--- src/rtl/affine_to_jacob_if.sv ---
// ---------------------------------------------------------------------------
// affine_to_jacob_if
// Groups the request/result signals of the affine-to-Jacobian converter.
//   flag      : start request (master -> slave)
//   x, y, z, p: affine point, blinding factor and odd modulus (master -> slave)
//   x3,y3,z3  : Jacobian result X, Y, Z (slave -> master)
//   busy      : conversion in progress (slave -> master)
//   conv_done : one-cycle result-valid pulse (slave -> master)
// ---------------------------------------------------------------------------
interface affine_to_jacob_if #(
  parameter int WIDTH = 256
);
  logic             flag;
  logic [WIDTH-1:0] x;
  logic [WIDTH-1:0] y;
  logic [WIDTH-1:0] z;
  logic [WIDTH-1:0] p;
  logic [WIDTH-1:0] x3;
  logic [WIDTH-1:0] y3;
  logic [WIDTH-1:0] z3;
  logic             busy;
  logic             conv_done;

  modport master (
    output flag, x, y, z, p,
    input  x3, y3, z3, busy, conv_done
  );

  modport slave (
    input  flag, x, y, z, p,
    output x3, y3, z3, busy, conv_done
  );
endinterface

--- src/rtl/affine_to_jacob.sv ---
// ---------------------------------------------------------------------------
// affine_to_jacob
// Converts an affine point (x, y) into Jacobian (X, Y, Z) = (x*z^2, y*z^3, z)
// mod p using a caller-supplied blinding factor z. The four products are
// computed by a single shared bit-serial interleaved modular multiplier that
// consumes one bit of the multiplier operand per clock, MSB first.
//
// Ports:
//   clk  : clock, all state on the rising edge
//   nrst : asynchronous active-low reset
//   bus  : affine_to_jacob_if.slave (flag, x, y, z, p in; x3, y3, z3, busy,
//          conv_done out)
//
// Build option: BLINDING_EN
//   defined   : full blinded conversion, 4*WIDTH cycles flag-to-conv_done.
//   undefined : no multiplier; z and p are ignored, x3 <- x, y3 <- y,
//               z3 <- 1 and conv_done pulses the cycle after the request.
// ---------------------------------------------------------------------------
module affine_to_jacob #(
  parameter int WIDTH = 256
) (
  input  logic              clk,
  input  logic              nrst,
  affine_to_jacob_if.slave  bus
);

  typedef enum logic [2:0] {
    ST_IDLE = 3'd0,
    ST_MUL1 = 3'd1,
    ST_MUL2 = 3'd2,
    ST_MUL3 = 3'd3,
    ST_MUL4 = 3'd4,
    ST_DONE = 3'd5
  } state_t;

  state_t           r_state;
  logic [WIDTH-1:0] r_x3;
  logic [WIDTH-1:0] r_y3;
  logic [WIDTH-1:0] r_z3;
  logic             r_busy;
  logic             r_done;

  assign bus.x3        = r_x3;
  assign bus.y3        = r_y3;
  assign bus.z3        = r_z3;
  assign bus.busy      = r_busy;
  assign bus.conv_done = r_done;

`ifdef BLINDING_EN

  localparam int CW = $clog2(WIDTH);

  logic [CW-1:0]    r_cnt;
  logic [WIDTH+1:0] r_acc;
  logic [WIDTH-1:0] r_x;
  logic [WIDTH-1:0] r_y;
  logic [WIDTH-1:0] r_z;
  logic [WIDTH-1:0] r_p;
  logic [WIDTH-1:0] r_z2;   // z^2 mod p
  logic [WIDTH-1:0] r_xj;   // Jacobian X, held until the final product lands
  logic [WIDTH-1:0] r_zc;   // z^3 mod p

  logic [WIDTH-1:0] w_a;
  logic [WIDTH-1:0] w_b;
  logic             w_bit;
  logic [WIDTH+1:0] w_acc_next;

  // One interleaved multiply step: acc = (2*acc + bit*a) mod m. Two guard
  // bits keep 2*acc + a exact so both compares see the untruncated value.
  function automatic logic [WIDTH+1:0] mod_step(
    input logic [WIDTH+1:0] acc,
    input logic [WIDTH-1:0] a,
    input logic             b_bit,
    input logic [WIDTH-1:0] m
  );
    logic [WIDTH+1:0] t;
    logic [WIDTH+1:0] mm;
    mm = {2'b00, m};
    t  = acc << 1;
    if (t >= mm) begin
      t = t - mm;
    end else begin
      t = t;
    end
    if (b_bit) begin
      t = t + {2'b00, a};
    end else begin
      t = t;
    end
    if (t >= mm) begin
      t = t - mm;
    end else begin
      t = t;
    end
    return t;
  endfunction

  // Select multiplicand/multiplier pair for the product of the current phase.
  always_comb begin
    w_a = {WIDTH{1'b0}};
    w_b = {WIDTH{1'b0}};
    case (r_state)
      ST_MUL1: begin w_a = r_z;  w_b = r_z;  end
      ST_MUL2: begin w_a = r_x;  w_b = r_z2; end
      ST_MUL3: begin w_a = r_z2; w_b = r_z;  end
      ST_MUL4: begin w_a = r_y;  w_b = r_zc; end
      default: begin w_a = {WIDTH{1'b0}}; w_b = {WIDTH{1'b0}}; end
    endcase
  end

  assign w_bit      = w_b[r_cnt];
  assign w_acc_next = mod_step(r_acc, w_a, w_bit, r_p);

  // Conversion sequencer: latch operands, run four WIDTH-step products,
  // publish the result and pulse conv_done.
  always_ff @(posedge clk or negedge nrst) begin
    if (!nrst) begin
      r_state <= ST_IDLE;
      r_cnt   <= {CW{1'b0}};
      r_acc   <= {(WIDTH+2){1'b0}};
      r_x     <= {WIDTH{1'b0}};
      r_y     <= {WIDTH{1'b0}};
      r_z     <= {WIDTH{1'b0}};
      r_p     <= {WIDTH{1'b0}};
      r_z2    <= {WIDTH{1'b0}};
      r_xj    <= {WIDTH{1'b0}};
      r_zc    <= {WIDTH{1'b0}};
      r_x3    <= {WIDTH{1'b0}};
      r_y3    <= {WIDTH{1'b0}};
      r_z3    <= {WIDTH{1'b0}};
      r_busy  <= 1'b0;
      r_done  <= 1'b0;
    end else begin
      case (r_state)
        ST_IDLE: begin
          r_done <= 1'b0;
          if (bus.flag) begin
            r_x     <= bus.x;
            r_y     <= bus.y;
            r_z     <= bus.z;
            r_p     <= bus.p;
            r_cnt   <= CW'(WIDTH - 1);
            r_acc   <= {(WIDTH+2){1'b0}};
            r_busy  <= 1'b1;
            r_state <= ST_MUL1;
          end else begin
            r_state <= ST_IDLE;
          end
        end
        ST_MUL1, ST_MUL2, ST_MUL3, ST_MUL4: begin
          if (r_cnt == {CW{1'b0}}) begin
            // Last bit of this product: store it and arm the next phase.
            r_cnt <= CW'(WIDTH - 1);
            r_acc <= {(WIDTH+2){1'b0}};
            case (r_state)
              ST_MUL1: begin
                r_z2    <= w_acc_next[WIDTH-1:0];
                r_state <= ST_MUL2;
              end
              ST_MUL2: begin
                r_xj    <= w_acc_next[WIDTH-1:0];
                r_state <= ST_MUL3;
              end
              ST_MUL3: begin
                r_zc    <= w_acc_next[WIDTH-1:0];
                r_state <= ST_MUL4;
              end
              default: begin
                r_x3    <= r_xj;
                r_y3    <= w_acc_next[WIDTH-1:0];
                r_z3    <= r_z;
                r_busy  <= 1'b0;
                r_done  <= 1'b1;
                r_state <= ST_DONE;
              end
            endcase
          end else begin
            r_acc <= w_acc_next;
            r_cnt <= r_cnt - {{(CW-1){1'b0}}, 1'b1};
          end
        end
        ST_DONE: begin
          // A request arriving here is dropped, not queued.
          r_done  <= 1'b0;
          r_state <= ST_IDLE;
        end
        default: begin
          r_busy  <= 1'b0;
          r_done  <= 1'b0;
          r_state <= ST_IDLE;
        end
      endcase
    end
  end

`else

  // Blinding factor and modulus have no role in the pass-through build.
  logic w_unused;
  assign w_unused = &{1'b0, bus.z, bus.p};

  // Pass-through sequencer: copy the affine point with Z = 1 in one cycle.
  always_ff @(posedge clk or negedge nrst) begin
    if (!nrst) begin
      r_state <= ST_IDLE;
      r_x3    <= {WIDTH{1'b0}};
      r_y3    <= {WIDTH{1'b0}};
      r_z3    <= {WIDTH{1'b0}};
      r_busy  <= 1'b0;
      r_done  <= 1'b0;
    end else begin
      r_busy <= 1'b0;
      case (r_state)
        ST_IDLE: begin
          if (bus.flag) begin
            r_x3    <= bus.x;
            r_y3    <= bus.y;
            r_z3    <= {{(WIDTH-1){1'b0}}, 1'b1};
            r_done  <= 1'b1;
            r_state <= ST_DONE;
          end else begin
            r_done  <= 1'b0;
            r_state <= ST_IDLE;
          end
        end
        ST_DONE: begin
          r_done  <= 1'b0;
          r_state <= ST_IDLE;
        end
        default: begin
          r_done  <= 1'b0;
          r_state <= ST_IDLE;
        end
      endcase
    end
  end

`endif

endmodule

--- src/flat_wrapper.sv ---
// flat-port wrapper written by rule: the top's interface ports become plain ports
module affine_to_jacob_flat 
#(
  parameter int WIDTH = 256
)
  (clk, nrst, bus_flag, bus_x, bus_y, bus_z, bus_p, bus_x3, bus_y3, bus_z3, bus_busy, bus_conv_done);
  affine_to_jacob_if #(.WIDTH(WIDTH)) bus_i ();
  input  logic clk;
  input  logic nrst;
  input wire logic [$bits(bus_i.flag)-1:0] bus_flag;
  input wire logic [$bits(bus_i.x)-1:0] bus_x;
  input wire logic [$bits(bus_i.y)-1:0] bus_y;
  input wire logic [$bits(bus_i.z)-1:0] bus_z;
  input wire logic [$bits(bus_i.p)-1:0] bus_p;
  output wire logic [$bits(bus_i.x3)-1:0] bus_x3;
  output wire logic [$bits(bus_i.y3)-1:0] bus_y3;
  output wire logic [$bits(bus_i.z3)-1:0] bus_z3;
  output wire logic [$bits(bus_i.busy)-1:0] bus_busy;
  output wire logic [$bits(bus_i.conv_done)-1:0] bus_conv_done;
  assign bus_i.flag = bus_flag;
  assign bus_i.x = bus_x;
  assign bus_i.y = bus_y;
  assign bus_i.z = bus_z;
  assign bus_i.p = bus_p;
  assign bus_x3 = bus_i.x3;
  assign bus_y3 = bus_i.y3;
  assign bus_z3 = bus_i.z3;
  assign bus_busy = bus_i.busy;
  assign bus_conv_done = bus_i.conv_done;
  affine_to_jacob #(.WIDTH(WIDTH)) u_core (.clk(clk), .nrst(nrst), .bus(bus_i));
endmodule
--- config.mk ---
export PLATFORM = asap7
export DESIGN_NAME = affine_to_jacob_flat
export DESIGN_NICKNAME = d
export VERILOG_FILES = /design/src/rtl/affine_to_jacob_if.sv /design/src/rtl/affine_to_jacob.sv /design/src/flat_wrapper.sv
export SDC_FILE = /design/constraint.sdc
export NUM_CORES = 1
export LEC_CHECK = 0
export ABC_CLOCK_PERIOD_IN_PS = 580
export BUFFER_PORTS_ARGS = -buffer_cell BUFx2_ASAP7_75t_R
export CORE_AREA = 1.5 1.5 59.2 59.4
export CORNER = TC
export DETAILED_ROUTE_END_ITERATION = 6
export DIE_AREA = 0 0 60.7 60.9
export PLACE_DENSITY = 0.39
export SYNTH_ARGS = -nofsm -noshare
export SYNTH_HDL_FRONTEND = slang
export SYNTH_SLANG_ARGS = --single-unit
--- constraint.sdc ---
# times in ps, capacitances in fF
create_clock -name clk -period 580 [get_ports clk]
set_clock_uncertainty 10 [all_clocks]
set_input_delay 0 -clock clk [delete_from_list [all_inputs] [get_ports clk]]
set_output_delay 0 -clock clk [all_outputs]
set_load 1 [all_outputs]
Word level (Yosys, flattened, before mapping)
Cells that the tools add are included.
{"block": "totals", "register_bits": 517, "in_bits": 1027, "wordCells": 11}
{"block": "classes", "n_mux": 4, "reduce_logical": 2}
{"cell": "2-to-1 mux 3 bit", "n": 2}
{"cell": "zero test 3 bit", "n": 1}
{"cell": "2-to-1 mux 1 bit", "n": 2}
{"cell": "AND reduction 2 bit", "n": 1}

Depth between registers and ports, before layout
Gate-level depths: netlist of run 1.
{"block": "logic_depth", "word_depth": 2, "depth_mapped": 5}

Worst setup path before layout of run 1
Ideal clock, no wire load.
{"block": "synth_path", "path_type": "reg2reg", "from": "register u_core.r_state[0]", "to": "register u_core.r_x3[100], in the netlist u_core.bus.x3[100]", "setup_time_ps": 19.0, "t_arrival_ps": 186.8, "path_slack_ps": 364.2, "stages_incl_launch_ff": 6, "path_buffers": 3, "path_cell_list": "DFFASRHQNx1 -> BUFx3 -> NAND2x2 -> BUFx4f -> BUFx6f -> AO21x1"}
{"block": "synth_via", "elab_chain_len": 2}
{"element": "start: declaration", "line": "affine_to_jacob.sv:36", "source": "state_t r_state;"}
{"element": "start signal: assignment", "line": "affine_to_jacob.sv:205", "source": "r_state <= ST_IDLE;"}
{"element": "start signal: assignment", "line": "affine_to_jacob.sv:220", "source": "r_state <= ST_DONE;"}
{"element": "start signal: assignment", "line": "affine_to_jacob.sv:223", "source": "r_state <= ST_IDLE;"}
{"element": "zero test 3 bit", "line": "affine_to_jacob.sv:213", "source": "case (r_state)"}
{"element": "AND reduction 2 bit (no line)"}
{"element": "end signal: assignment", "line": "affine_to_jacob.sv:206", "source": "r_x3 <= {WIDTH{1'b0}};"}
{"element": "end signal: assignment", "line": "affine_to_jacob.sv:216", "source": "r_x3 <= bus.x;"}
{"element": "end: declaration", "line": "affine_to_jacob.sv:37", "source": "logic [WIDTH-1:0] r_x3;"}
No other way between the ends.
A chain may end at the register's enable or synchronous reset.

==> impl_metrics.json, run 1 <==
{
  "status": "finished, violations left",
  "violations": "negative hold slack",
  "syn_inst": 2483,
  "hp-class": "input pin to register",
  "critPathLaunch": "u_core.r_state[0]",
  "hold_ws_ps": -60.7,
  "r2r-start": "u_core.r_state[0]",
  "place_area_um2": 440,
  "tightest_slew_ps": 319,
  "vdd_ir_drop_max_uv": 2580,
  "worstPathCellList": "BUFx3 -> BUFx6f -> INVx1 -> BUFx2",
  "crit_fanout": 83,
  "crit_path_top_delay_cell": "DFFASRHQNx1",
  "cts_root_buffer": "BUFx16f",
  "hold_viol": 421,
  "ios": 1797,
  "critPathTopFamily": "buffers and inverters",
  "swShare_pct": 29.3,
  "synth-xor-area-share_pct": 0,
  "die-area_um2": 3700,
  "clock_power_share_pct": 36.1,
  "antenna_cells": 0,
  "postSynthAreaPerCell_um2": 0.138,
  "syn_to_final_growth_pct": 78.2,
  "ys_types": 14,
  "insertion_delay_ps": 96,
  "critPathLaunchType": "register",
  "cts_setup_buffers": 0,
  "mostFrequentLayoutCells": "3058 x BUFx2, 515 x INVx1, 514 x DFFASRHQNx1, 514 x TIEHIx1",
  "drive_above_1_share_pct": 52.9,
  "cts_made_buffers": 36,
  "dp_slack_ps": 151,
  "die_y_um": 60.9,
  "setup_violations": 0,
  "timing.fmax_ghz": 2.28,
  "power_density_nw_per_um2": 5310,
  "portBuffers": 1028,
  "drc": 0,
  "seqPwrFrac_pct": 32.4,
  "grt_pass1_vias": 29300,
  "clk_pin_slew_ps": 16,
  "viasPerCell": 5.51,
  "grt-ovfl-total": 0,
  "num_vias": 36600,
  "cts_tree": "built",
  "wl_um": 15600,
  "start_util_pct": 10.3,
  "yosys.area_share.simple_pct": 13.2,
  "arrival_ps": 429,
  "cp.buffers_inverters": 4,
  "comb_power_share_pct": 31.5,
  "min_from": "bus_y[182]",
  "fin_area_um2": 609,
  "row_count": 214,
  "fp.coreArea_um2": 3330,
  "antenna_left": 0,
  "synth_compound_area_share_pct": 13.1,
  "grtUsageTotal_pct": 4.66,
  "max-slew-margin-rel_pct": 0.182,
  "period_needed_ps": 439,
  "die_w_um": 60.7,
  "dpl.hpwl_um": 11300,
  "cpPeakStageDelay_ps": 111,
  "synthAdderAreaFrac_pct": 0,
  "clock_path_buffers": 3,
  "synth_comb_area_leader": "buffers and inverters",
  "wire_per_inst_um": 2.35,
  "p_sw_uw": 946,
  "critPathKind": "register to output port",
  "cts.htree.levels": 2,
  "grt_max_degree": 115,
  "finalWorstSetupSlack_ps": 141,
  "critPathRequiredTime_ps": 570,
  "yosysWarnings": 1,
  "p_int_uw": 2280,
  "grt_pass1_wl_um": 20600,
  "setup.worst_path.end_class": "output port",
  "dr.pass1.iters": 4,
  "p_leak_uw": 0.442,
  "drtIter0Drc": 679,
  "final_nets": 6993,
  "clock_sinks": 514,
  "final_common_cell": "BUFx2",
  "ys_seq_area_share_pct": 57.0,
  "gp_congestion": 0.557,
  "synth-seq-cells": 514,
  "rsz0062_at_grt": "false",
  "slew_viol_final": 0,
  "syn_area_um2": 342,
  "min_period_over_period_pct": 75.7,
  "cts_hold_buf": 922,
  "maxCapViolCount": 0,
  "totalNegativeSetupSlack_ps": 0
}
==> final cells by class <==
class                      instances  area, um2
tie                              770       33.7
fill                           14300       2720
inverter                         515       22.5
tap                              644       18.8
sequential                       514        195
multi-input combinational       1026       89.8
clock inverter                    14       2.29
timing repair buffer            3103        228
clock buffer                      51       18.4
==> cells in the mapped netlist <==
cell         count  area, um2
AND3x1         511       44.7
AO21x1         511       44.7
BUFx2          377       27.5
BUFx3            4      0.350
BUFx4f           4      0.467
BUFx6f          41       5.98
DFFASRHQNx1    514        195
INVx1          515       22.5
NAND2x1          1     0.0875
NAND2x2          1      0.146
OA21x2           1      0.102
OR2x2            1     0.0875
TIEHIx1          1     0.0437
TIELOx1          1     0.0437
==> logic make-up after synthesis <==
logic type             Yosys count
AO/OA/AOI/OAI                  512
other                            2
buffers and inverters          941
AND/OR/NAND/NOR                514
flip-flops                     514
==> registers in the layout, indices dropped and copies added, names as in the netlist <==
register and cells:
u_core.r_state 1, u_core.bus.y3 256, u_core.bus.z3 1, u_core.bus.x3 256
==> metrics by stage <==
| stage | power [uW] | instances | hold WS, ps | util (%) |
|---|---|---|---|---|
| final | 3230 | 6637 | -60.7 | 18.3 |
| after global routing | 3360 | 6637 | -70.1 | 18.3 |
| after CTS | 3080 | 5529 | -96.7 | 15.8 |
| after detailed placement | 1770 | 4542 | -4.20 | 13.2 |
| after global placement | 1770 | 4542 | -4.14 | 13.2 |
| after floorplan | 1470 | 3251 | -31.2 | - |
==> power by group through the flow <==
stage | Sequential, uW | Clock (uW) | Combinational (uW)
after CTS | 1050 | 1190 | 849
after floorplan | 1060 | 0 | 416
after global placement | 1060 | 0 | 704
after detailed placement | 1060 | 0 | 702
after global routing | 1050 | 1230 | 1080
final | 1050 | 1160 | 1020
==> metal layers <==
| layer | part of all wire, % | GRT usage, % | vias up | wire length, um |
|---|---|---|---|---|
| M4 | 16 | 3.72 | 658 | 2460 |
| M2 | 36 | 9.63 | 19600 | 5640 |
| M1 | - | - | 13800 | - |
| M3 | 43 | 8.14 | 2573 | 6680 |
| M5 | 5.3 | 1.66 | 6 | 823 |
| M7 | 0 | 0 | - | 0 |
| M6 | 0 | 0 | 0 | 0 |
==> tightest hold or removal path: stages <==
cell and delay [ps]:
BUFx2 18, AND3x1 16, AO21x1 17
==> worst paths after layout <==
| check | to | slack, ps | cells after the start |
|---|---|---|---|
| setup / recovery | bus_conv_done | 141 | 4 |
| hold / removal | u_core.bus.y3[182] | -61 | 3 |
| setup reg to reg | u_core.bus.x3[48] | 150 | 6 |
| hold reg to reg | u_core.bus.z3[0] | 48 | 1 |
| max in group asynchronous | u_core.bus.x3[208] | 374 | 8 |
| min in group asynchronous | u_core.bus.x3[199] | 23 | 6 |
Power figures use the tool's default switching activity.
==> inputs of run 2 (changes only) <==
ABC_CLOCK_PERIOD_IN_PS = 440   (was 580)
CORE_AREA = 1.5 1.5 60 60.2   (was 1.5 1.5 59.2 59.4)
DIE_AREA = 0 0 61.5 61.7   (was 0 0 60.7 60.9)
PLACE_DENSITY = 0.38   (was 0.39)
clock period = 440 ps   (was 580 ps; I/O delays follow)
==> run 2 against run 1 <==
Compared with the run above:
- the run still ends with negative hold slack unresolved
- critical path depth increased by 3
- clock-buffer cell count increased by 2
- largest cell class unchanged
- worst setup slack worse by 91 ps
==> impl_metrics.json, run 2 (synthesis gave the netlist of run 1 again) <==
{
  "place_area_um2": 441,
  "min_from": "bus_x[149]",
  "mostFrequentLayoutCells": "3069 x BUFx2, 515 x INVx1, 514 x DFFASRHQNx1, 514 x TIEHIx1",
  "gp_congestion": 0.562,
  "drive_above_1_share_pct": 53.0,
  "hp-class": "input pin to register",
  "violations": "negative hold slack",
  "cts_hold_buf": 925,
  "tightest_slew_ps": 223,
  "finalWorstSetupSlack_ps": 50.1,
  "antenna_cells": 0,
  "insertion_delay_ps": 95,
  "die_y_um": 61.7,
  "cts.htree.levels": 2,
  "grt_pass1_vias": 29500,
  "r2r-end": "u_core.bus.y3[214]",
  "grt-ovfl-total": 0,
  "drtIter0Drc": 596,
  "rsz0062_at_grt": "false",
  "worstRegToRegCells": 7,
  "die_w_um": 61.5,
  "slew_viol_final": 0,
  "max-slew-margin-rel_pct": 30.4,
  "final_nets": 7007,
  "status": "finished, violations left",
  "critPathLaunchType": "register",
  "cts_root_buffer": "BUFx16f",
  "drc": 0,
  "setup.worst_path.end_class": "register",
  "cts_setup_buffers": 0,
  "start_util_pct": 10.0,
  "grtUsageTotal_pct": 4.66,
  "p_sw_uw": 1250,
  "power_density_nw_per_um2": 6960,
  "fin_area_um2": 610,
  "period_needed_ps": 390,
  "p_leak_uw": 0.444,
  "vdd_ir_drop_max_uv": 3970,
  "nFillCells": 14600,
  "final_common_cell": "BUFx2",
  "grt_pass1_wl_um": 21000,
  "row_count": 216,
  "setup_violations": 0,
  "clock_power_share_pct": 35.7,
  "p_int_uw": 3000,
  "multi_input_area_um2": 89.8,
  "clock_sinks": 514,
  "critPathRequiredTime_ps": 507,
  "hold_viol": 368,
  "clk_pin_slew_ps": 16,
  "num_vias": 36400,
  "critPathKind": "register to register",
  "ff_latch_area_um2": 195,
  "crit_fanout": 98,
  "cts_made_buffers": 36,
  "min_period_over_period_pct": 88.6,
  "syn_to_final_growth_pct": 78.6,
  "portBuffers": 1028,
  "holdPathStages": 3,
  "seqPwrFrac_pct": 32.5,
  "dp_slack_ps": 100,
  "maxCapViolCount": 0,
  "swShare_pct": 29.4,
  "r2r-start": "u_core.r_state[0]",
  "comb_power_share_pct": 31.8,
  "arrival_ps": 457,
  "power_uw": 4250,
  "hold_ws_ps": -64.2,
  "wl_um": 15900,
  "grt_max_degree": 111,
  "die-area_um2": 3790,
  "clock_path_buffers": 3,
  "dr.pass1.iters": 4,
  "fin_util_pct": 17.9,
  "antenna_left": 0,
  "cts_tree": "built",
  "wire_per_inst_um": 2.39,
  "totalNegativeSetupSlack_ps": 0,
  "dpl.hpwl_um": 11700,
  "ios": 1797,
  "regToRegSetupSlack_ps": 50,
  "viasPerCell": 5.47,
  "fp.coreArea_um2": 3410,
  "hold_path_end": "u_core.bus.x3[149]",
  "timing.fmax_ghz": 2.57
}
run 2: area by class of cell:
cell class	count	share of cell area (%)
well taps	650	3.11
inverters	515	3.69
clock buffers	53	3.00
multi-input cells	1026	14.7
tie cells	770	5.52
flip-flops and latches	514	31.9
clock inverters	12	0.232
repair buffers	3117	37.8
run 2: worst max path at each step:
| stage | start | endpoint |
|---|---|---|
| finish | u_core.r_state[0] | u_core.bus.y3[214] |
| global route | u_core.r_state[0] | bus_conv_done |
| CTS | u_core.r_state[0] | bus_conv_done |
| detailed placement | u_core.r_state[0] | u_core.bus.y3[188] |
| global placement | u_core.r_state[0] | u_core.bus.y3[188] |
| floorplan | u_core.r_state[0] | u_core.bus.x3[100] |
run 2: power by group through the flow:
stage	logic, uW	clock network (uW)	registers [uW]
after detailed placement	933	0	1400
after global placement	934	0	1400
after global routing	1440	1600	1390
final	1350	1520	1380
after floorplan	548	0	1400
after CTS	1130	1550	1380
run 2: routing by layer:
layer / routed length (um) / share of wire, % / track usage, % / up-vias
M5: 990 / 6.2 / 2.07 / 10
M2: 5640 / 35 / 9.31 / 19500
M1: - / - / - / 13800
M7: 0 / 0 / 0 / -
M4: 2610 / 16 / 3.90 / 680
M6: 1 / 0.0063 / 0 / 0
M3: 6690 / 42 / 8.01 / 2469
run 2: critical path, stage by stage, from the launching register on:
cell and delay (ps):
DFFASRHQNx1 85, BUFx6f 34, BUFx10 25, BUFx24 34
AND3x1 51, BUFx2 19, AO21x1 14, BUFx2 18
run 2: per-stage QoR:
step | hold slack, ps | std cells
floorplan | -31.2 | 3251
global placement | 10.6 | 4554
detailed placement | 10.6 | 4554
CTS | -101 | 5544
global route | -69.8 | 6657
finish | -64.2 | 6657
==> inputs of run 3 (changes only) <==
ABC_CLOCK_PERIOD_IN_PS = 380   (was 440)
clock period = 380 ps   (was 440 ps; I/O delays follow)
==> run 3 against run 2 <==
Compared with the run above:
- the run still ends with negative hold slack unresolved
- combinational power rose by 16%
- sequential power up 16%
- wire length is 0.58% higher
- worst hold slack improved by 22 ps
- maximum frequency up 5.6%
- first-iteration DRC count grew 30%
- non-clock buffer count increased by 14
- largest cell class unchanged
- largest power group unchanged
==> impl_metrics.json, run 3 (synthesis gave the netlist of run 1 again) <==
{
  "gp_congestion": 0.557,
  "grt_pass1_wl_um": 21000,
  "grt_max_degree": 86,
  "drive_above_1_share_pct": 53.1,
  "slew_viol_final": 0,
  "clock_power_share_pct": 36.3,
  "fin_area_um2": 612,
  "p_leak_uw": 0.446,
  "grt-ovfl-total": 0,
  "crit_path_end": "u_core.bus.y3[62]",
  "totalNegativeSetupSlack_ps": 0,
  "hp-class": "input pin to register",
  "setup.worst_path.end_class": "register",
  "max-slew-margin-rel_pct": 33.4,
  "critPathLaunchType": "register",
  "critPathLaunch": "u_core.r_state[0]",
  "r2r-start": "u_core.r_state[0]",
  "fin_util_pct": 17.9,
  "clk_pin_slew_ps": 15,
  "hold_viol": 388,
  "drtIter0Drc": 774,
  "p_sw_uw": 1460,
  "min_period_over_period_pct": 97.2,
  "grtUsageTotal_pct": 4.66,
  "insertion_delay_ps": 101,
  "tightest_slew_ps": 213,
  "viasPerCell": 5.50,
  "portBuffers": 1028,
  "swShare_pct": 29.4,
  "syn_to_final_growth_pct": 79.2,
  "grt_pass1_vias": 29300,
  "place_area_um2": 442,
  "clock_path_buffers": 3,
  "ios": 1797,
  "dr.pass1.iters": 4,
  "die_y_um": 61.7,
  "antenna_cells": 0,
  "fp.coreArea_um2": 3410,
  "r2r-end": "u_core.bus.y3[62]",
  "critPathKind": "register to register",
  "final_nets": 7021,
  "power_uw": 4960,
  "period_needed_ps": 369,
  "maxCapViolCount": 0,
  "drc": 0,
  "violations": "negative hold slack",
  "cts.htree.levels": 2,
  "wl_um": 16000,
  "finalNonFillerCells": 6672,
  "power_density_nw_per_um2": 8100,
  "cts_root_buffer": "BUFx16f",
  "dp_cells": 4562,
  "final_common_cell": "BUFx2",
  "cts_tree": "built",
  "status": "finished, violations left",
  "vdd_ir_drop_max_uv": 3710,
  "p_int_uw": 3500,
  "seqPwrFrac_pct": 32.2,
  "setup_violations": 0,
  "critPathRequiredTime_ps": 441,
  "timing.fmax_ghz": 2.71,
  "comb_power_share_pct": 31.5,
  "wire_per_inst_um": 2.40,
  "nFillCells": 14600,
  "antenna_left": 0,
  "clock_sinks": 514,
  "die_w_um": 61.5,
  "worstRegToRegCells": 6,
  "crit_fanout": 56,
  "rsz0062_at_grt": "false",
  "arrival_ps": 430,
  "regToRegSetupSlack_ps": 11,
  "cts_made_buffers": 36,
  "mostFrequentLayoutCells": "3069 x BUFx2, 515 x INVx1, 514 x DFFASRHQNx1, 514 x TIEHIx1",
  "die-area_um2": 3790,
  "row_count": 216,
  "start_util_pct": 10.0,
  "num_vias": 36700,
  "dpl.hpwl_um": 11800,
  "hold_ws_ps": -41.7
}
==> run 3: cell count changes in the layout (fill, tap and decap cells not counted), sizes merged <==
cell and delta:
BUF +13, CKINVDC +1, INV +1
==> run 3: layout make-up <==
cell class / instances / area [um2] / area share (%)
Clock inverter: 14 / 1.81 / 0.295
Timing Repair Buffer: 3131 / 232 / 37.9
Multi-Input combinational cell: 1026 / 89.8 / 14.7
Tie cell: 770 / 33.7 / 5.50
Inverter: 515 / 22.5 / 3.68
Sequential cell: 514 / 195 / 31.8
Clock buffer: 52 / 18.7 / 3.06
Tap cell: 650 / 19.0 / 3.10
==> run 3: stage by stage <==
step / setup WS, ps / hold slack, ps
6_report: 10.7 / -41.7
5_1_grt: 2.11 / -52.4
4_1_cts: 17.1 / -99.8
3_5_place_dp: 50.4 / 2.96
3_3_place_gp: 51.2 / 3.78
2_1_floorplan: 164 / -31.2
==> run 3: routing by layer <==
metal / global-route usage [%] / wire length, um / vias to the layer above
M3: 8.11 / 6780 / 2519
M1: - / - / 13800
M2: 9.48 / 5870 / 19700
M4: 3.73 / 2430 / 660
M5: 1.88 / 951 / 4
M6: 0 / 0 / 0
M7: 0 / 0 / -
==> run 3: power by group through the flow <==
stage	Combinational, uW	Clock (uW)	Sequential [uW]
2_1_floorplan	635	0	1620
3_3_place_gp	1090	0	1620
3_5_place_dp	1090	0	1620
4_1_cts	1310	1840	1600
5_1_grt	1650	1890	1600
6_report	1560	1800	1600
==> run 3: worst min-delay path by stage <==
| stage | start | end | slack (ps) | depth (start not counted) |
|---|---|---|---|---|
| CTS | bus_x[167] | u_core.bus.x3[167] | -100 | 3 |
| finish | bus_y[249] | u_core.bus.y3[249] | -42 | 5 |
| global route | bus_y[58] | u_core.bus.y3[58] | -52 | 5 |
| global placement | nrst | u_core.bus.y3[3] | 4 | 1 |
| floorplan | nrst | u_core.bus.x3[0] | -31 | 0 |
| detailed placement | nrst | u_core.bus.y3[3] | 3 | 1 |
==> run 3: what timing repair did <==
| item | CTS | global route |
|---|---|---|
| cloned | 0 | 0 |
| pin swaps | 0 | 1 |
| setup buffers | 0 | 3 |
| hold buffers | 928 | 1114 |
| endpoints found under the setup margin | 1 | 19 |
| hold endpoints to repair | 1026 | 512 |
==> run 3: critical path, stage by stage (launching register included) <==
cell         delay (ps)
DFFASRHQNx1          80
BUFx6f               37
BUFx3                68
AND3x1               46
BUFx2                19
AO21x1               14
BUFx2                17
